This run uses the ASAP7 PDK with modified .lib files. The gates' delay, capacitance and power values were changed, so the results differ from those of the original ASAP7. The other PDK files (.lef, .gds, wire RC) are unchanged.

### src/rtl/bus_arbiter.sv
// bus_arbiter
//   Round-robin arbiter that shares one system memory bus between NMASTERS
//   requesters (caches, debug/DMA). A grant is held until the owner drops its
//   request, then one dead RELEASE cycle passes before the next arbitration.
//
// Ports
//   clk, rst_n         clock, asynchronous active-low reset
//   m_req   [N]        per-master request
//   m_ack   [N]        registered one-hot grant (zero when nobody owns the bus)
//   m_addr  [32N]      master i address in bits [32i+31:32i]
//   m_rd/m_wr [N]      per-master read/write strobes
//   m_wdata [32N]      per-master write data
//   m_ready [N]        bus_ready steered to the granted master
//   m_rdata [32]       bus_data broadcast to all masters
//   bus_addr/bus_rd/bus_wr/bus_wdata   shared bus, driven by the owner only
//   bus_data, bus_ready                memory read data and beat completion
//   grant_idx [IDXW]   current owner index, 0 when idle
//   overrun            sticky: a grant outlasted HOLD_LIMIT while others waited
module bus_arbiter #(
  parameter int NMASTERS   = 4,
  parameter int IDXW       = 2,
  parameter int HOLD_LIMIT = 1024
) (
  input  logic                     clk,
  input  logic                     rst_n,
  input  logic [NMASTERS-1:0]      m_req,
  output logic [NMASTERS-1:0]      m_ack,
  input  logic [32*NMASTERS-1:0]   m_addr,
  input  logic [NMASTERS-1:0]      m_rd,
  input  logic [NMASTERS-1:0]      m_wr,
  input  logic [32*NMASTERS-1:0]   m_wdata,
  output logic [NMASTERS-1:0]      m_ready,
  output logic [31:0]              m_rdata,
  output logic [31:0]              bus_addr,
  output logic                     bus_rd,
  output logic                     bus_wr,
  output logic [31:0]              bus_wdata,
  input  logic [31:0]              bus_data,
  input  logic                     bus_ready,
  output logic [IDXW-1:0]          grant_idx,
  output logic                     overrun
);

  localparam int              HW       = (HOLD_LIMIT > 0) ? $clog2(HOLD_LIMIT + 1) : 1;
  localparam logic [HW-1:0]   HOLD_MAX = HW'(HOLD_LIMIT);
  localparam logic [IDXW-1:0] LAST_RST = IDXW'(NMASTERS - 1);

  typedef enum logic [1:0] {IDLE, GRANT, RELEASE} state_t;

  state_t          state;
  logic [IDXW-1:0] rr_last;
  logic [IDXW-1:0] winner;
  logic [HW-1:0]   hold_cnt;
  logic [HW-1:0]   hold_nxt;
  logic            owner_req;
  logic            others_req;

  logic [31:0]     addr_arr  [NMASTERS];
  logic [31:0]     wdata_arr [NMASTERS];

  // Search begins one past the previous winner and wraps, so the last owner
  // is always considered last. Scanning from the far end lets the nearest
  // requester overwrite the result.
  function automatic logic [IDXW-1:0] rr_pick(input logic [NMASTERS-1:0] req,
                                              input logic [IDXW-1:0]     last);
    logic [IDXW-1:0] pick;
    logic [31:0]     cand;
    pick = '0;
    for (int k = NMASTERS; k >= 1; k--) begin
      cand = (32'(last) + 32'(k)) % 32'(NMASTERS);
      if (req[cand[IDXW-1:0]]) pick = cand[IDXW-1:0];
    end
    return pick;
  endfunction

  assign winner     = rr_pick(m_req, rr_last);
  assign owner_req  = |(m_req & m_ack);
  assign others_req = |(m_req & ~m_ack);
  assign hold_nxt   = (hold_cnt == HOLD_MAX) ? hold_cnt : hold_cnt + HW'(1);

  always_ff @(posedge clk or negedge rst_n) begin
    if (!rst_n) begin
      state     <= IDLE;
      m_ack     <= '0;
      grant_idx <= '0;
      rr_last   <= LAST_RST;
      hold_cnt  <= '0;
      overrun   <= 1'b0;
    end else begin
      case (state)
        IDLE: begin
          if (|m_req) begin
            state     <= GRANT;
            m_ack     <= NMASTERS'(1) << winner;
            grant_idx <= winner;
            rr_last   <= winner;
            hold_cnt  <= '0;
          end
        end
        GRANT: begin
          if (!owner_req) begin
            state     <= RELEASE;
            m_ack     <= '0;
            grant_idx <= '0;
          end else begin
            hold_cnt <= hold_nxt;
            // The grant is never revoked; a long hold is only flagged.
            if ((HOLD_LIMIT != 0) && (hold_nxt == HOLD_MAX) && others_req)
              overrun <= 1'b1;
          end
        end
        RELEASE: state <= IDLE;
        default: state <= IDLE;
      endcase
    end
  end

  for (genvar i = 0; i < NMASTERS; i++) begin : g_unpack
    assign addr_arr[i]  = m_addr[32*i +: 32];
    assign wdata_arr[i] = m_wdata[32*i +: 32];
  end

  // Bus side follows the registered grant; strobes from non-owners never
  // reach the bus.
  always_comb begin
    bus_addr  = '0;
    bus_wdata = '0;
    bus_rd    = 1'b0;
    bus_wr    = 1'b0;
    if (state == GRANT) begin
      bus_addr  = addr_arr[grant_idx];
      bus_wdata = wdata_arr[grant_idx];
      bus_rd    = m_rd[grant_idx];
      bus_wr    = m_wr[grant_idx];
    end
  end

  assign m_ready = {NMASTERS{bus_ready}} & m_ack;
  assign m_rdata = bus_data;

endmodule

### config.mk
export PLATFORM = asap7
export DESIGN_NAME = bus_arbiter
export DESIGN_NICKNAME = d
export VERILOG_FILES = /design/src/rtl/bus_arbiter.sv
export SDC_FILE = /design/constraint.sdc
export NUM_CORES = 1
export LEC_CHECK = 0
export ABC_AREA = 0
export CELL_PAD_IN_SITES_DETAIL_PLACEMENT = 1
export CELL_PAD_IN_SITES_GLOBAL_PLACEMENT = 2
export CORE_ASPECT_RATIO = 0.75
export CORE_MARGIN = 2
export CORE_UTILIZATION = 35
export CORNER = TC
export DETAILED_ROUTE_END_ITERATION = 7
export DONT_BUFFER_PORTS = 1
export GPL_ROUTABILITY_DRIVEN = 0
export PLACE_DENSITY = 0.91
export SYNTH_ARGS = -nofsm -noshare
export SYNTH_HDL_FRONTEND = slang
export SYNTH_SLANG_ARGS = --single-unit
export TC_NLDM_LIB_FILES = /design/modified/asap7sc7p5t_AO_RVT_TT_nldm_211120.lib /design/modified/asap7sc7p5t_INVBUF_RVT_TT_nldm_220122.lib /design/modified/asap7sc7p5t_OA_RVT_TT_nldm_211120.lib /design/modified/asap7sc7p5t_SIMPLE_RVT_TT_nldm_211120.lib /design/modified/asap7sc7p5t_SEQ_RVT_TT_nldm_220123.lib
### constraint.sdc
# times in ps, capacitances in fF
create_clock -name clk -period 626 [get_ports clk]
set_input_delay 125.2 -clock clk [delete_from_list [all_inputs] [get_ports clk]]
set_output_delay 125.2 -clock clk [all_outputs]
set_load 0.5 [all_outputs]
### asap7_excerpts/config.mk
# Excerpt of asap7/config.mk
# The design's config.mk overrides what is set with ?=.
export DONT_USE_CELLS          = *x1p*_ASAP7* *xp*_ASAP7*
export DONT_USE_CELLS          += SDF* ICG*
export PLACE_DENSITY ?= 0.60
export MIN_ROUTING_LAYER       ?= M2
export MIN_CLK_ROUTING_LAYER   ?= M4
export MAX_ROUTING_LAYER       ?= M7
### asap7_excerpts/tech.lef
# Excerpt of asap7/lef/asap7_tech_1x_201209.lef
LAYER M1
  TYPE ROUTING ;
  DIRECTION VERTICAL ;
  PITCH 0.036 ;
  WIDTH 0.018 ;
END M1
LAYER M2
  TYPE ROUTING ;
  DIRECTION HORIZONTAL ;
  WIDTH 0.018 ;
  PITCH 0.045 0.036 ;
END M2
LAYER M3
  TYPE ROUTING ;
  DIRECTION VERTICAL ;
  PITCH 0.036 ;
  WIDTH 0.018 ;
END M3
LAYER M4
  TYPE ROUTING ;
  DIRECTION HORIZONTAL ;
  PITCH 0.048 ;
  WIDTH 0.024 ;
END M4
LAYER M5
  TYPE ROUTING ;
  DIRECTION VERTICAL ;
  PITCH 0.048 ;
  WIDTH 0.024 ;
END M5
LAYER M6
  TYPE ROUTING ;
  DIRECTION HORIZONTAL ;
  PITCH 0.064 ;
  WIDTH 0.032 ;
END M6
LAYER M7
  TYPE ROUTING ;
  DIRECTION VERTICAL ;
  PITCH 0.064 ;
  WIDTH 0.032 ;
  TYPE ROUTING ;
  DIRECTION VERTICAL ;
END M7
# Excerpt of asap7/lef/asap7sc7p5t_28_R_1x_220121a.lef
SITE asap7sc7p5t
  CLASS CORE ;
  SIZE 0.054 BY 0.270 ;
END asap7sc7p5t
### asap7_excerpts/setRC.tcl
# Excerpt of asap7/setRC.tcl
# kohm/um and fF/um, for estimates until the routed wires are extracted.
set_layer_rc -layer M2 -resistance 4.62311E-02 -capacitance 1.84542E-01
set_layer_rc -layer M3 -resistance 3.63251E-02 -capacitance 1.53955E-01
set_layer_rc -layer M4 -resistance 2.03083E-02 -capacitance 1.89434E-01
set_layer_rc -layer M5 -resistance 1.93005E-02 -capacitance 1.71593E-01
set_layer_rc -layer M6 -resistance 1.18619E-02 -capacitance 1.76146E-01
set_layer_rc -layer M7 -resistance 1.25311E-02 -capacitance 1.47030E-01
set_wire_rc -signal -resistance 3.23151E-02 -capacitance 1.73323E-01
set_wire_rc -clock -resistance 5.13971E-02 -capacitance 1.44549E-01
### asap7_excerpts/modified/cells.lib
/* Modified .lib (not the original ASAP7 values) */
/* Excerpt of the modified library that the flow read. It holds, for a selection of cell families,
   the type with the most total area after synthesis of run 1. It also covers part of the worst
   setup path after layout of run 1. Some of that path's arcs have their delay table, with only the
   index points near the path's slews and loads. Of an arc's conditions, only those that set its
   delay on the path are kept. Further tables are examples, with their first few index points only.
   All files have the units and conditions of the first. Everything else is left out. */
/* /design/modified/asap7sc7p5t_AO_RVT_TT_nldm_211120.lib (modified) */
library (asap7sc7p5t_AO_RVT_TT_nldm_211120) {
  delay_model : table_lookup;
  capacitive_load_unit (1,ff);
  leakage_power_unit : "1pW";
  time_unit : "1ps";
  voltage_unit : "1V";
  nom_voltage : 0.7;
  lu_table_template (delay_template_7x7_x1) {
    variable_1 : input_net_transition;
    variable_2 : total_output_net_capacitance;
  }
  power_lut_template (power_template_7x7_x1) {
    variable_1 : input_transition_time;
    variable_2 : total_output_net_capacitance;
  }
  cell (AO21x1_ASAP7_75t_R) {
    area : 0.08748;
    leakage_power () {
      value : 197.773;
    }
    pin (Y) {
      direction : output;
      function : "(A1 * A2) + (B)";
      timing () {
        related_pin : "A1";
        timing_sense : positive_unate;
        timing_type : combinational;
        cell_fall (delay_template_7x7_x1) {
          index_1 ("80, 160");
          index_2 ("0.72, 1.44, 2.88");
          values ( \
            "33.3086, 36.2152, 41.0497", \
            "42.6762, 45.7699, 50.779" \
          );
        }
      }
      internal_power () {
        related_pin : "B";
        when : "(!A1 * !A2)";
        rise_power (power_template_7x7_x1) {
          index_1 ("5, 10, 20");
          index_2 ("0.72, 1.44, 2.88");
          values ( \
            "0.113201, 0.117741, 0.121458", \
            "0.108541, 0.112825, 0.116679", \
            "0.103976, 0.107587, 0.11245" \
          );
        }
      }
    }
    pin (A1) {
      direction : input;
      capacitance : 0.539344;
    }
    pin (A2) {
      direction : input;
      capacitance : 0.552919;
    }
    pin (B) {
      direction : input;
      capacitance : 0.553615;
    }
  }
}
/* /design/modified/asap7sc7p5t_INVBUF_RVT_TT_nldm_220122.lib (modified) */
library (asap7sc7p5t_INVBUF_RVT_TT_nldm_211120) {
  lu_table_template (delay_template_7x7_x1) {
    variable_1 : input_net_transition;
    variable_2 : total_output_net_capacitance;
  }
  cell (BUFx2_ASAP7_75t_R) {
    area : 0.0729;
    leakage_power () {
      value : 294.68;
    }
    pin (Y) {
      direction : output;
      function : "A";
    }
    pin (A) {
      direction : input;
      capacitance : 0.486194;
    }
  }
  cell (BUFx6f_ASAP7_75t_R) {
    area : 0.1458;
    pin (Y) {
      direction : output;
      function : "A";
      timing () {
        related_pin : "A";
        timing_sense : positive_unate;
        timing_type : combinational;
        cell_fall (delay_template_7x7_x1) {
          index_1 ("80, 160");
          index_2 ("11.52, 23.04, 46.08, 92.16");
          values ( \
            "33.318, 38.7971, 48.9673, 68.9584", \
            "42.7366, 48.4638, 58.6933, 78.6969" \
          );
        }
      }
    }
    pin (A) {
      direction : input;
      capacitance : 1.09461;
    }
  }
  cell (INVx1_ASAP7_75t_R) {
    area : 0.04374;
    leakage_power () {
      value : 123.804;
    }
    pin (Y) {
      direction : output;
      function : "!A";
    }
    pin (A) {
      direction : input;
      capacitance : 0.638526;
    }
  }
  cell (INVx2_ASAP7_75t_R) {
    area : 0.05832;
    pin (Y) {
      direction : output;
      function : "!A";
      timing () {
        related_pin : "A";
        timing_sense : negative_unate;
        timing_type : combinational;
        cell_fall (delay_template_7x7_x1) {
          index_1 ("160, 320");
          index_2 ("5.76, 11.52, 23.04");
          values ( \
            "34.2924, 49.6019, 72.4509", \
            "45.493, 66.7909, 98.0603" \
          );
        }
      }
    }
    pin (A) {
      direction : input;
      capacitance : 1.22859;
    }
  }
}
/* /design/modified/asap7sc7p5t_OA_RVT_TT_nldm_211120.lib (modified) */
library (asap7sc7p5t_OA_RVT_TT_nldm_211120) {
  lu_table_template (delay_template_7x7_x1) {
    variable_1 : input_net_transition;
    variable_2 : total_output_net_capacitance;
  }
  cell (OA211x2_ASAP7_75t_R) {
    area : 0.11664;
    leakage_power () {
      value : 342.243;
    }
    pin (Y) {
      direction : output;
      function : "(A1 * B * C) + (A2 * B * C)";
      timing () {
        related_pin : "B";
        timing_sense : positive_unate;
        timing_type : combinational;
        when : "(A1 * A2 * C)";
        cell_fall (delay_template_7x7_x1) {
          index_1 ("5, 10, 20");
          index_2 ("1.44, 2.88");
          values ( \
            "27.0193, 30.1063", \
            "28.3633, 31.4761", \
            "30.9046, 34.0024" \
          );
        }
      }
    }
    pin (A1) {
      direction : input;
      capacitance : 0.580829;
    }
    pin (A2) {
      direction : input;
      capacitance : 0.615121;
    }
    pin (B) {
      direction : input;
      capacitance : 0.468636;
    }
    pin (C) {
      direction : input;
      capacitance : 0.4813;
    }
  }
}
/* /design/modified/asap7sc7p5t_SIMPLE_RVT_TT_nldm_211120.lib (modified) */
library (asap7sc7p5t_SIMPLE_RVT_TT_nldm_211120) {
  lu_table_template (delay_template_7x7_x1) {
    variable_1 : input_net_transition;
    variable_2 : total_output_net_capacitance;
  }
  power_lut_template (power_template_7x7_x1) {
    variable_1 : input_transition_time;
    variable_2 : total_output_net_capacitance;
  }
  cell (AND2x2_ASAP7_75t_R) {
    area : 0.08748;
    leakage_power () {
      value : 354.993;
    }
    pin (Y) {
      direction : output;
      function : "(A * B)";
      timing () {
        related_pin : "A";
        timing_sense : positive_unate;
        timing_type : combinational;
        cell_rise (delay_template_7x7_x1) {
          index_1 ("5, 10, 20");
          index_2 ("1.44, 2.88, 5.76");
          values ( \
            "11.3805, 13.4791, 17.1251", \
            "12.0899, 14.1822, 17.8422", \
            "13.442, 15.5306, 19.1814" \
          );
        }
      }
      internal_power () {
        related_pin : "B";
        rise_power (power_template_7x7_x1) {
          index_1 ("5, 10");
          index_2 ("1.44, 2.88, 5.76");
          values ( \
            "0.157587, 0.164722, 0.172027", \
            "0.154544, 0.1616, 0.169072" \
          );
        }
      }
    }
    pin (A) {
      direction : input;
      capacitance : 0.575158;
    }
    pin (B) {
      direction : input;
      capacitance : 0.626323;
    }
  }
  cell (NAND2x1_ASAP7_75t_R) {
    area : 0.08748;
    leakage_power () {
      value : 173.347;
    }
    pin (Y) {
      direction : output;
      function : "(!A) + (!B)";
      timing () {
        related_pin : "A";
        timing_sense : negative_unate;
        timing_type : combinational;
        cell_rise (delay_template_7x7_x1) {
          index_1 ("5, 10, 20");
          index_2 ("0.72, 1.44, 2.88");
          values ( \
            "6.4338, 8.27161, 11.8561", \
            "7.49735, 9.39548, 12.968", \
            "9.76543, 11.6278, 15.2446" \
          );
        }
      }
    }
    pin (A) {
      direction : input;
      capacitance : 1.20802;
    }
    pin (B) {
      direction : input;
      capacitance : 1.2082;
    }
  }
  cell (NOR2x1_ASAP7_75t_R) {
    area : 0.08748;
    leakage_power () {
      value : 153.457;
    }
    pin (Y) {
      direction : output;
      function : "(!A * !B)";
      timing () {
        related_pin : "A";
        timing_sense : negative_unate;
        timing_type : combinational;
        cell_rise (delay_template_7x7_x1) {
          index_1 ("5, 10, 20");
          index_2 ("0.72, 1.44, 2.88");
          values ( \
            "5.31779, 6.92535, 10.0923", \
            "6.17932, 7.79957, 10.9829", \
            "7.54718, 9.3501, 12.5506" \
          );
        }
      }
    }
    pin (A) {
      direction : input;
      capacitance : 1.28174;
    }
    pin (B) {
      direction : input;
      capacitance : 1.30199;
    }
  }
  cell (OR2x2_ASAP7_75t_R) {
    area : 0.08748;
    leakage_power () {
      value : 357.443;
    }
    pin (Y) {
      direction : output;
      function : "(A) + (B)";
      timing () {
        related_pin : "B";
        timing_sense : positive_unate;
        timing_type : combinational;
        cell_fall (delay_template_7x7_x1) {
          index_1 ("10, 20, 40");
          index_2 ("1.44, 2.88");
          values ( \
            "14.4592, 16.5135", \
            "16.393, 18.4477", \
            "19.9597, 22.0451" \
          );
        }
      }
    }
    pin (A) {
      direction : input;
      capacitance : 0.618195;
    }
    pin (B) {
      direction : input;
      capacitance : 0.635332;
    }
  }
  cell (TIEHIx1_ASAP7_75t_R) {
    area : 0.04374;
    leakage_power () {
      value : 1.81504;
    }
    pin (H) {
      direction : output;
      function : "1";
    }
  }
  cell (XNOR2x2_ASAP7_75t_R) {
    area : 0.16038;
    leakage_power () {
      value : 333.517;
    }
    pin (Y) {
      direction : output;
      function : "(A * B) + (!A * !B)";
      timing () {
        related_pin : "A";
        timing_sense : positive_unate;
        timing_type : combinational;
        when : "B";
        cell_rise (delay_template_7x7_x1) {
          index_1 ("5, 10");
          index_2 ("1.44, 2.88, 5.76");
          values ( \
            "19.8862, 23.2423, 29.0058", \
            "20.9348, 24.2904, 30.055" \
          );
        }
      }
    }
    pin (A) {
      direction : input;
      capacitance : 1.02129;
    }
    pin (B) {
      direction : input;
      capacitance : 0.987365;
    }
  }
}
/* /design/modified/asap7sc7p5t_SEQ_RVT_TT_nldm_220123.lib (modified) */
library (asap7sc7p5t_SEQ_RVT_TT_nldm_220123) {
  lu_table_template (delay_template_7x7) {
    variable_1 : input_net_transition;
    variable_2 : total_output_net_capacitance;
  }
  power_lut_template (passive_power_template_7x1) {
    variable_1 : input_transition_time;
  }
  cell (DFFASRHQNx1_ASAP7_75t_R) {
    area : 0.37908;
    leakage_power () {
      value : 554.026;
    }
    pin (QN) {
      direction : output;
      function : "IQN";
      timing () {
        related_pin : "CLK";
        timing_sense : non_unate;
        timing_type : rising_edge;
        cell_rise (delay_template_7x7) {
          index_1 ("20, 40");
          index_2 ("23.04, 46.08");
          values ( \
            "86.4321, 137.58", \
            "89.6302, 140.609" \
          );
        }
      }
    }
    pin (CLK) {
      direction : input;
      capacitance : 0.513818;
      internal_power () {
        when : "(!D * !RESETN * !SETN * !QN)";
        rise_power (passive_power_template_7x1) {
          index_1 ("5, 10, 20");
          values ( \
            "0.234972, 0.232415, 0.228121" \
          );
        }
      }
    }
    pin (D) {
      direction : input;
      capacitance : 0.623464;
    }
    pin (RESETN) {
      direction : input;
      capacitance : 0.821167;
    }
    pin (SETN) {
      direction : input;
      capacitance : 1.19819;
    }
    ff (IQN,IQNN) {
      clear : "!SETN";
      clocked_on : "CLK";
      next_state : "!D";
      preset : "!RESETN";
    }
  }
}
# results with the modified .lib
# After elaboration in Yosys (flattened, before gate mapping)
# Index checks and enable logic that the tools add are counted.
dict set report word_totals {
  elab_cells 79
  reg_bits 22
  output_inout_bits 109
  input_bits 303
}
dict set report classes {
  eq_ne 6
  add_sub_neg 5
  order_cmp 6
  n_bitwise 5
  shift 1
  reduce_logical 11
  n_mux 39
}
# operator n
set op_table {}
lappend op_table {{$mux W32} 6}
lappend op_table {{$bmux W32 S2} 2}
lappend op_table {{$mux W11} 3}
lappend op_table {{$eq A11 B11 Y1 const B} 2}
lappend op_table {{$pmux W11 S2} 1}
lappend op_table {{$mux W2} 8}
lappend op_table {{$lt A2 B3 Y1 const B} 5}
lappend op_table {{$and A4 B4 Y4} 3}
lappend op_table {{$bmux W1 S2} 6}
lappend op_table {{$reduce_or A4 Y1} 3}
lappend op_table {{$add A11 B1 Y11 const B} 1}
lappend op_table {{$reduce_and A3 Y1} 3}
lappend op_table {{$mux W1} 8}
lappend op_table {{$mux W4} 2}
lappend op_table {{$pmux W2 S2} 2}
lappend op_table {{$pmux W4 S2} 1}
lappend op_table {{$ne A2 B2 Y1 const B} 3}
lappend op_table {{$add A2 B1 Y2 const B} 2}
lappend op_table {{$add A2 B2 Y2 const B} 2}
lappend op_table {{$not A4 Y4} 1}
lappend op_table {{$reduce_and A2 Y1} 2}
lappend op_table {{$shl A1 B2 Y4 const A} 1}
lappend op_table {{$ge A3 B3 Y1 const B} 1}
lappend op_table {{$not A2 Y3} 1}
lappend op_table {{other kinds (4)} 4}

# Depth between registers and ports, before layout
# Gate-level depths: netlist of run 1.
dict set report depth {
  depth_word 10
  ltp_mapped 7
  ltp_nobuf 5
}

# Worst setup path after synthesis of run 1
# No wires, ideal clock.
dict set report synth_path {
  kind {input to output}
  startpoint {in m_addr[42]}
  endpoint {out bus_addr[10]}
  path_buffers 0
  cell_stages 4
  arrival_ps 189.9
  setup_slack_ps 310.9
  required_ps 500.8
  path_cell_list {AND2x2 -> AO21x1 -> OR2x2 -> OA211x2}
}
dict set report synth_via {
  elab_chain_len 4
}
# item line_no
set synth_lines {}
lappend synth_lines {{from (decl)} 28} ;# input logic [32*NMASTERS-1:0] m_addr,
lappend synth_lines {{$bmux W32 S2} 131} ;# bus_addr = addr_arr[grant_idx];
lappend synth_lines {{$mux W32 (not written as such) (2 in series)} 131}
lappend synth_lines {{$mux W32} 130} ;# if (state == GRANT) begin
lappend synth_lines {{to (decl)} 34} ;# output logic [31:0] bus_addr,
# No other way between the ends. The select of a mux whose other input is x is not followed.

# Worst setup path in the final report of run 1
dict set report layout_path {
  startpoint {reg grant_idx[1]}
  endpoint {out bus_addr[29]}
}
dict set report layout_via {
  elab_chain_len 5
}
# item line_no
set layout_lines {}
lappend layout_lines {{from (decl)} 40} ;# output logic [IDXW-1:0] grant_idx,
lappend layout_lines {{from (signal assigned)} 95} ;# grant_idx <= winner;
lappend layout_lines {{$not A2 Y3 (not written as such)} 131}
lappend layout_lines {{$bmux W32 S2} 131}
lappend layout_lines {{$mux W32 (not written as such) (2 in series)} 131}
lappend layout_lines {{$mux W32} 130}
# No other way between the ends. The select of a mux whose other input is x is not followed.

# Use of the excerpt's cells after synthesis of run 1
# cell n total_area_um2
set synth_cells_by_type {}
lappend synth_cells_by_type {AND2x2 146 12.772}
lappend synth_cells_by_type {AO21x1 137 11.985}
lappend synth_cells_by_type {DFFASRHQNx1 22 8.340}
lappend synth_cells_by_type {OA211x2 67 7.815}
lappend synth_cells_by_type {BUFx2 88 6.415}
lappend synth_cells_by_type {OR2x2 69 6.036}
lappend synth_cells_by_type {INVx1 21 0.919}
lappend synth_cells_by_type {XNOR2x2 5 0.802}
lappend synth_cells_by_type {NAND2x1 4 0.350}
lappend synth_cells_by_type {BUFx6f 2 0.292}
lappend synth_cells_by_type {NOR2x1 1 0.087}
lappend synth_cells_by_type {TIEHIx1 1 0.044}
lappend synth_cells_by_type {{types not in the excerpt (19)} 68 8.048}
lappend synth_cells_by_type {{all cells} 631 63.904}

# Slew, load and delay along the final worst setup path of run 1
# Extracted parasitics: loads include the wires, and delays are computed at the effective capacitance, not at the whole load.
dict set report layout_launch {
  kind {register to output}
  launch_clk_at_ps 42.3
}
# cell pins edges wire_delay_in_ps input_slew_ps load_cap_fF cell_delay_ps t_out_ps
set layout_path_arcs {}
lappend layout_path_arcs {DFFASRHQNx1 {CLK -> QN} {rise -> rise} 0.0 21.5 29.15 93.5 135.7}
lappend layout_path_arcs {INVx2 {A -> Y} {rise -> fall} 3.2 161.7 19.25 63.2 202.2}
lappend layout_path_arcs {BUFx6f {A -> Y} {fall -> fall} 1.6 87.4 41.56 36.9 240.7}
lappend layout_path_arcs {AO21x1 {A1 -> Y} {fall -> fall} 26.4 91.2 0.77 34.8 301.9}
lappend layout_path_arcs {OR2x2 {B -> Y} {fall -> fall} 0.1 10.8 0.76 13.6 315.6}
lappend layout_path_arcs {OA211x2 {B -> Y} {fall -> fall} 0.1 8.4 1.12 27.2 342.9}
dict set report layout_capture {
  arrival_ps 343.0
  required_ps 500.8
  setup_slack_ps 157.8
}

# results with the modified .lib
==> qor.yml, run 1 <==
sta:
  slew_violations: 0
  rsz0062_at_grt: "false"
  tightest_slew_ps: 278
  finalHoldViolations: 0
  min_period_ps: 468
  timing.fmax_ghz: 2.14
  fin_tns_setup_ps: 0
  skew_ps: 2.52
  fin_crit_sh_pct: 74.8
  max-slew-margin-rel_pct: 13.1
  setup_viol: 0
  hold_slack_ps: 34.7
place:
  hpwl_um: 2060
  portBuffers: 0
grt:
  overflow: 0
  grt_pass1_wl_um: 3460
  first_global_vias: 5423
  grt_max_degree: 95
  grt_usage_pct: 8.97
synthesis:
  synthCells: 631
  synth.distinct_cells: 31
  synth_top_area_share_pct: 20.0
  ys_warn_count: 1
  synthArstFlopShare_pct: 100
  ys_ff_latch: 22
  syn_avg_cell_area_um2: 0.101
  synth_seq_area_share_pct: 13.1
  synth.area.top_cells: "AND2x2, AO21x1, DFFASRHQNx1"
  yosysTopAreaCell: "AND2x2"
  netlist_area_um2: 63.9
  synth_common_cells: "AND2x2, AO21x1, BUFx2"
  yosys.cell_count.top_type: "AND2x2"
  ys.flop_type: "DFFASRHQNx1"
drt:
  wl_m3_um: 922
  wl_m2_um: 742
  viasPerCell: 8.76
  drc: 0
  wl_per_cell_um: 3.83
  ant_nets: 0
  via_count: 5686
  routed_wl_um: 2490
  drtIter0Drc: 191
  m4_length_um: 469
  dr.pass1.iters: 4
clock_tree:
  postCtsSetupRepairBufs: 0
  cts_tree: "done"
  cts_resized: 0
  cts_made_buffers: 3
  cts_root_buffer: "BUFx4"
  cts_sinks: 22
  ctsHoldBuffers: 0
  clk_latency_ps: 43
  clockBufferDepth: 2
  clk_pin_slew_ps: 21
  htree_levels: 1
cells_and_area:
  diodes: 0
  syn_to_final_growth_pct: -4.24
  final_nets: 869
  drive_gt1_share_pct: 54.5
  regArea_um2: 8.34
  fin_util_pct: 34.8
  multi_input_area_um2: 47.5
  filler_cell_count: 1090
setup_path:
  reg2reg_from: "state[0]$_DFFE_PN0P_"
  crit_required_ps: 501
  ff2ff_setup_slack_ps: 361
  critical_path_class: "reg -> out"
  reg2reg_to: "hold_cnt[2]$_DFFE_PN0P_"
  crit_path_end_kind: "output port"
  start_kind: "flip-flop"
  crit_arrival_ps: 343
  worstPathMaxFanout: 64
  ff2ff_path_depth: 5
power:
  swShare_pct: 44.5
  p_leak_nw: 105
  p_sw_mw: 0.278
  seqPwrFrac_pct: 9.9
  clockPowerShare_pct: 6.0
  power.density_nw_per_um2: 10200
  ir_drop_v: 0.00309
  p_comb_share_pct: 84.1
  internal_power_mw: 0.346
hold_path:
  min_to: "m_ack[2]$_DFFE_PN0P_"
  worstHoldPathCells: 1
  hold_path.class: "reg -> reg"
  min_from: "m_ack[2]$_DFFE_PN0P_"
die:
  die_w_um: 19.6
  dieArea_um2: 308
  ioPinCount: 412
  start_util_pct: 36.4
  rows: 42
  fp.dieH_um: 15.7
  coreArea_um2: 176
job:
  max_cap_violations: 0
status:
  status: "finished, final reports clean"
-- power groups by stage --
stage | clock (mW) | combinational, mW | sequential (mW)
global route | 0.0396 | 0.549 | 0.0637
detailed placement | 0 | 0.525 | 0.0630
floorplan | 0 | 0.527 | 0.0453
CTS | 0.0380 | 0.526 | 0.0623
global placement | 0 | 0.516 | 0.0623
finish | 0.0377 | 0.525 | 0.0619
-- layer usage --
metal / share of wire (%) / vias to the layer above / track usage [%]
M7: 0 / - / 0
M4: 19 / 243 / 7.45
M3: 37 / 583 / 14.5
M5: 13 / 34 / 6.75
M6: 1.0 / 0 / 0.928
M2: 30 / 2829 / 15.7
M1: - / 1997 / -
-- cell type report --
| class | count | share of cell area, % |
|---|---|---|
| repair buffers | 4 | 0.667 |
| flip-flops and latches | 22 | 13.6 |
| clock buffers | 4 | 1.02 |
| multi-input cells | 492 | 77.6 |
| well taps | 84 | 4.00 |
| tie cells | 22 | 1.57 |
| inverters | 21 | 1.55 |
-- through the flow --
step	instance area [um2]	total power [mW]	std cells	worst slack, ps
global placement	60.6	0.578	645	212
floorplan	64.8	0.573	652	311
finish	61.2	0.625	649	158
CTS	61.2	0.627	649	161
global route	61.2	0.652	649	146
detailed placement	60.6	0.588	645	206
-- cell families (layout without fill, tap and decap cells) --
logic type / count (synthesis) / in the layout / synth area share, %
flip-flops: 22 / 22 / 13.1
AND/OR/NAND/NOR: 240 / 240 / 33.3
buffers and inverters: 116 / 29 / 12.6
AO/OA/AOI/OAI: 246 / 246 / 39.4
XOR/XNOR: 6 / 6 / 1.53
other: 1 / 22 / 0.0684
-- worst max-delay path: stages (launching register included) --
cell	delay, ps
DFFASRHQNx1	93
INVx2	63
BUFx6f	37
AO21x1	35
OR2x2	14
OA211x2	27
-- worst max path at each step --
| stage | from | cells past startpoint | to |
|---|---|---|---|
| CTS | grant_idx[1]$_DFFE_PN0P_ | 5 | bus_wdata[21] |
| finish | grant_idx[1]$_DFFE_PN0P_ | 5 | bus_addr[29] |
| detailed placement | grant_idx[1]$_DFFE_PN0P_ | 5 | bus_wdata[21] |
| floorplan | m_addr[42] | 4 | bus_addr[10] |
| global placement | grant_idx[1]$_DFFE_PN0P_ | 5 | bus_wdata[17] |
| global route | grant_idx[1]$_DFFE_PN0P_ | 5 | bus_wdata[25] |
-- cell usage in the layout, fill, tap and decap left out, types with 3 or more instances in the layout --
cell / synthesis / layout
INVx1: 21 / 19
BUFx3: 5 / 3
NAND2x1: 4 / 4
AND3x1: 3 / 3
OA21x2: 5 / 5
AND5x1: 3 / 3
OAI21x1: 16 / 16
DFFASRHQNx1: 22 / 22
TIEHIx1: 1 / 22
AO21x1: 137 / 137
AO22x1: 4 / 4
BUFx4: 0 / 3
OR3x1: 6 / 6
AO32x1: 6 / 6
OR4x1: 4 / 4
AND2x2: 146 / 146
OA211x2: 67 / 67
OA31x2: 3 / 3
XNOR2x2: 5 / 5
OR2x2: 69 / 69
-- sequential cells by signal, summed over array words and instances, names as in the netlist --
name       cells
rr_last        2
m_ack          4
overrun        1
grant_idx      2
hold_cnt      11
state          2
(Power assumes the default switching activity.)
==> run 2: changes to the inputs <==
--- a/config.mk
+++ b/config.mk
@@ -10,12 +10,12 @@
 export CELL_PAD_IN_SITES_GLOBAL_PLACEMENT = 2
 export CORE_ASPECT_RATIO = 0.75
 export CORE_MARGIN = 2
-export CORE_UTILIZATION = 35
+export CORE_UTILIZATION = 29
 export CORNER = TC
 export DETAILED_ROUTE_END_ITERATION = 7
 export DONT_BUFFER_PORTS = 1
 export GPL_ROUTABILITY_DRIVEN = 0
-export PLACE_DENSITY = 0.91
+export PLACE_DENSITY = 0.81
 export SYNTH_ARGS = -nofsm -noshare
 export SYNTH_HDL_FRONTEND = slang
 export SYNTH_SLANG_ARGS = --single-unit
==> constraint.sdc (replaced) <==
# times in ps, capacitances in fF
create_clock -name clk -period 418 [get_ports clk]
set_input_delay 83.6 -clock clk [delete_from_list [all_inputs] [get_ports clk]]
set_output_delay 83.6 -clock clk [all_outputs]
set_load 0.5 [all_outputs]
# results with the modified .lib
==> run 2 against run 1 <==
- final area is 1.8% higher
- critical path depth is 1 higher
- power is 52% higher
- non-clock buffer count is 6 higher
- register-to-register slack worse by 200 ps
- count of clock-buffer cells in the layout stayed put
- clock skew is 0.74 ps higher
- first-iteration DRC count is 26% lower
- flip-flop and latch count stayed put
- global-route usage is 0.89 points lower
- sequential share of layout area is 0.24 points lower
- critical endpoint is now bus_addr[7]
- highest routed layer unchanged
==> qor.yml, run 2 (synthesis gave the netlist of run 1 again) <==
cells_and_area:
  diodes: 0  # unchanged
  drive_gt1_share_pct: 55.0  # +0.48 points
  layout_commonest_cell: "AND2x2"
  fin_util_pct: 28.8  # -6.0 points
  regMostFlops: "hold_cnt"
  final_nets: 875  # +0.69%
  reg.largest.list: "hold_cnt x11, m_ack x4"
  finalNonFillerCells: 665  # +2.5%
  largest_reg_flops: 11  # unchanged
  final_cell_mix: "AND2x2, AO21x1, OR2x2, OA211x2"
  syn_to_final_growth_pct: -2.51
setup_path:
  crit_path_cell_trace: "BUFx6f, BUFx16f, AND2x2, AO21x1, OR2x2, OA211x2"
  crit_arrival_ps: 298  # -45 ps
  crit_path_end_kind: "output port"
  cp.buffers_inverters: 2  # unchanged
  crit_required_ps: 334  # -166 ps
  critical_path_class: "reg -> out"
  critical-path-top-delay-family: "buffers and inverters"
  start_kind: "flip-flop"
  worstPathMaxFanout: 93  # +45%
  cp_slowest_cell: "DFFASRHQNx1"
  cpPeakStageDelay_ps: 39  # -54 ps
sta:
  setup_viol: 0  # unchanged
  max-slew-margin-rel_pct: 35.6  # +23 points
  min_period_ps: 381
  tightest_slew_ps: 206  # -72.0 ps
  rsz0062_at_grt: "false"
  finalHoldViolations: 0  # unchanged
  fin_tns_setup_ps: 0  # unchanged
  slew_violations: 0  # unchanged
  skew_ps: 3.26  # +0.739 ps
  fin_crit_sh_pct: 91.3
  timing.fmax_ghz: 2.62
drt:
  ant_nets: 0  # unchanged
  via_count: 5766  # +1.4%
  dr.pass1.iters: 4  # unchanged
  routed_wl_um: 2560  # +3.1%
  wl_per_cell_um: 3.85  # +0.62%
  drtIter0Drc: 141  # -26%
  viasPerCell: 8.67  # -1.0%
  drc: 0  # unchanged
clock_tree:
  htree_levels: 1  # unchanged
  cts_tree: "done"
  ctsHoldBuffers: 0  # unchanged
  cts_sinks: 22  # unchanged
  cts_root_buffer: "BUFx4"
  clockBufferDepth: 2  # unchanged
  clk_pin_slew_ps: 22  # about the same
  cts_made_buffers: 3  # unchanged
  clk_latency_ps: 42  # about the same
  postCtsSetupRepairBufs: 0  # unchanged
  cts_resized: 0  # unchanged
power:
  power.density_nw_per_um2: 15300  # +49%
  ir_drop_v: 0.00302  # -2.2%
  p_leak_nw: 108  # +2.8%
  power_mw: 0.950  # +52%
die:
  start_util_pct: 29.5  # -6.9 points
  coreArea_um2: 217  # +23%
  rows: 47  # +12%
  dieArea_um2: 356  # +16%
  ioPinCount: 412  # unchanged
  die_w_um: 21.1  # +7.8%
  fp.dieH_um: 16.9  # +7.3%
place:
  hpwl_um: 2160  # +4.7%
  place_inst: 660  # +2.3%
  portBuffers: 0  # unchanged
job:
  max_cap_violations: 0  # unchanged
grt:
  grt_pass1_wl_um: 3570  # +3.0%
  first_global_vias: 5413  # -0.18%
  grt_max_degree: 134  # +41%
  grt_usage_pct: 8.07  # -0.89 points
  overflow: 0  # unchanged
status:
  status: "finished, final reports clean"
hold_path:
  hold_path.class: "in -> async"
## run 2: changes by cell type in the layout (fill, tap and decap cells not counted)
cell    before  now
BUFx3        3    4
BUFx6f       1    6
## run 2: path summary, 6_finish.rpt
| kind | start | slack [ps] | end | depth (start not counted) |
|---|---|---|---|---|
| max | grant_idx[1]$_DFFE_PN0P_ | 37 | bus_addr[7] | 6 |
| min | rst_n | 27 | overrun$_DFFE_PN0P_ | 0 |
| max reg2reg | state[0]$_DFFE_PN0P_ | 166 | hold_cnt[2]$_DFFE_PN0P_ | 5 |
| min reg2reg | m_ack[2]$_DFFE_PN0P_ | 35 | m_ack[2]$_DFFE_PN0P_ | 1 |
| max in group asynchronous | rst_n | 372 | rr_last[0]$_DFFE_PN1P_ | 0 |
| min in group clk | m_ack[2]$_DFFE_PN0P_ | 35 | m_ack[2]$_DFFE_PN0P_ | 1 |
## run 2: final cells by class
type	instances	area, um2
flip-flops and latches	22	8.34
multi-input cells	492	47.5
tie cells	22	0.962
inverters	21	0.948
well taps	94	2.74
clock buffers	4	0.452
repair buffers	10	1.40
fillers	1257	154
## run 2: routing by layer
metal | track usage (%) | up-vias | wire [um]
M4 | 7.92 | 229 | 521
M3 | 12.8 | 620 | 947
M6 | 0.546 | 0 | 16
M2 | 14.0 | 2881 | 773
M1 | - | 2010 | -
M5 | 5.55 | 26 | 304
M7 | 0 | - | 0
## run 2: stage by stage
step           setup slack [ps]  hold slack [ps]  area, um2
4_1_cts                    95.3             27.4       62.0
3_5_place_dp                141             35.4       61.5
6_report                   36.5             27.1       62.3
2_1_floorplan               167             33.4       64.8
5_1_grt                    43.3             26.1       62.3
3_3_place_gp                149             35.1       61.5
## run 2: power breakdown
group          switching, mW  internal (mW)  leakage [nW]  total (mW)
Combinational          0.376          0.442           100       0.818
Sequential            0.0290         0.0593          6.47      0.0883
Clock                 0.0208         0.0229          1.22      0.0437
==> run 3: changes to the inputs <==
--- a/config.mk
+++ b/config.mk
@@ -12,6 +12,7 @@
 export CORE_MARGIN = 2
 export CORE_UTILIZATION = 29
 export CORNER = TC
+export CTS_BUF_LIST = BUFx16f_ASAP7_75t_R
 export DETAILED_ROUTE_END_ITERATION = 7
 export DONT_BUFFER_PORTS = 1
 export GPL_ROUTABILITY_DRIVEN = 0
# results with the modified .lib
==> run 3 against run 2 <==
- count of clock-buffer cells in the layout shrank 1
- critical path depth is the same
- highest routed layer unchanged
- clock skew shrank 1.7 ps
- critical endpoint unchanged
- wire length grew 0.23%
- critical path type unchanged
- largest power group unchanged
- sequential power grew 0.9%
- combinational power is essentially flat
==> qor.yml, run 3 (synthesis gave the netlist of run 1 again) <==
status:
  status: "finished, final reports clean"
power:
  seqPwrFrac_pct: 9.0  # -0.3 points
  internal_power_mw: 0.562  # +7.1%
  p_comb_share_pct: 82.5  # -3.6 points
  clockPowerShare_pct: 8.5  # +3.9 points
  p_sw_mw: 0.430  # +0.98%
  ir_drop_v: 0.00302  # about the same
  swShare_pct: 43.4  # -1.4 points
  power.density_nw_per_um2: 15800  # +3.4%
  p_leak_nw: 110  # +2.1%
cells_and_area:
  regMostFlops: "hold_cnt"
  syn_to_final_growth_pct: -1.62
  largest_reg_flops: 11  # unchanged
  final_nets: 875  # unchanged
  reg.largest.list: "hold_cnt x11, m_ack x4"
  final_cell_mix: "AND2x2, AO21x1, OR2x2, OA211x2"
  finalNonFillerCells: 665  # unchanged
  drive_gt1_share_pct: 55.0  # unchanged
  layout_commonest_cell: "AND2x2"
  diodes: 0  # unchanged
clock_tree:
  cts_resized: 0  # unchanged
  cts_tree: "done"
  clk_latency_ps: 29  # -13 ps
  cts_root_buffer: "BUFx16f"
  ctsHoldBuffers: 0  # unchanged
  cts_sinks: 22  # unchanged
  clk_pin_slew_ps: 9  # -13 ps
  clockBufferDepth: 2  # unchanged
  postCtsSetupRepairBufs: 0  # unchanged
  htree_levels: 1  # unchanged
  cts_made_buffers: 3  # unchanged
sta:
  rsz0062_at_grt: "false"
  setup_viol: 0  # unchanged
  max-slew-margin-rel_pct: 35.8  # +0.18 points
  hold_slack_ps: 35.4  # +8.26 ps
  fin_crit_sh_pct: 86.7  # -4.6 points
  skew_ps: 1.59  # -1.67 ps
  min_period_ps: 362  # -19.3 ps
  slew_violations: 0  # unchanged
  fin_tns_setup_ps: 0  # unchanged
  finalHoldViolations: 0  # unchanged
  worst_slack_ps: 55.8  # +19.3 ps
  tightest_slew_ps: 206  # -0.591 ps
  timing.fmax_ghz: 2.76  # +5.3%
place:
  place_ws_ps: 141  # unchanged
  place_inst: 660  # unchanged
  portBuffers: 0  # unchanged
  hpwl_um: 2160  # unchanged
die:
  dieArea_um2: 356  # unchanged
  rows: 47  # unchanged
  coreArea_um2: 217  # unchanged
  start_util_pct: 29.5  # unchanged
  fp.dieH_um: 16.9  # unchanged
  ioPinCount: 412  # unchanged
  die_w_um: 21.1  # unchanged
grt:
  grt_max_degree: 134  # unchanged
  grt_usage_pct: 8.09  # +0.021 points
  first_global_vias: 5444  # +0.57%
  overflow: 0  # unchanged
  grt_pass1_wl_um: 3580  # +0.31%
setup_path:
  crit_required_ps: 334  # about the same
  crit_arrival_ps: 279  # -19 ps
  crit_path_end_kind: "output port"
  worstPathMaxFanout: 93  # unchanged
  start_kind: "flip-flop"
  ff2ff_path_depth: 5  # unchanged
  critical_path_class: "reg -> out"
  ff2ff_setup_slack_ps: 165  # about the same
drt:
  via_count: 5759  # -0.12%
  viasPerCell: 8.66  # -0.12%
  drtIter0Drc: 165  # +17%
  dr.pass1.iters: 4  # unchanged
  wl_per_cell_um: 3.86  # +0.23%
  drc: 0  # unchanged
  ant_nets: 0  # unchanged
  routed_wl_um: 2570  # +0.23%
hold_path:
  hold_path.class: "reg -> reg"
  worstHoldPathCells: 1
job:
  max_cap_violations: 0  # unchanged
==> run 3: power groups by stage <==
stage | clock network, mW | logic [mW] | registers [mW]
after global routing | 0.0875 | 0.857 | 0.0909
after CTS | 0.0848 | 0.816 | 0.0893
final | 0.0842 | 0.819 | 0.0891
after floorplan | 0 | 0.790 | 0.0678
after global placement | 0 | 0.798 | 0.0888
after detailed placement | 0 | 0.815 | 0.0896
==> run 3: path summary, 6_finish.rpt <==
| check | startpoint | endpoint |
|---|---|---|
| min in group asynchronous | rst_n | overrun$_DFFE_PN0P_ |
| max reg2reg | state[0]$_DFFE_PN0P_ | hold_cnt[2]$_DFFE_PN0P_ |
| min | m_ack[2]$_DFFE_PN0P_ | m_ack[2]$_DFFE_PN0P_ |
| min reg2reg | m_ack[2]$_DFFE_PN0P_ | m_ack[2]$_DFFE_PN0P_ |
| max in group asynchronous | rst_n | rr_last[0]$_DFFE_PN1P_ |
| max | grant_idx[1]$_DFFE_PN0P_ | bus_addr[7] |
==> run 3: metrics by stage <==
stage	utilization [%]	total power [mW]	area, um2
after CTS	28.9	0.990	62.5
after global placement	28.4	0.887	61.5
after detailed placement	28.4	0.904	61.5
after global routing	29.0	1.04	62.9
final	29.0	0.992	62.9
after floorplan	-	0.858	64.8
==> run 3: cell type report <==
type / count / area, um2
fill: 1257 / 154
clock inverter: 1 / 0.0583
multi-input combinational: 492 / 47.5
tap: 94 / 2.74
sequential: 22 / 8.34
inverter: 21 / 0.948
timing repair buffer: 10 / 1.40
clock buffer: 3 / 0.962
tie: 22 / 0.962
==> run 3: layer usage <==
metal	vias to the layer above	wire length, um	track usage, %
M1	2010	-	-
M2	2871	778	14.0
M3	621	953	13.0
M4	231	519	7.92
M5	26	300	5.46
M6	0	16	0.546
M7	-	0	0
==> run 3: critical path, stage by stage, from the launching register on <==
cell and delay [ps]:
DFFASRHQNx1 37, BUFx6f 23, BUFx16f 31, AND2x2 31, AO21x1 20, OR2x2 13
OA211x2 27
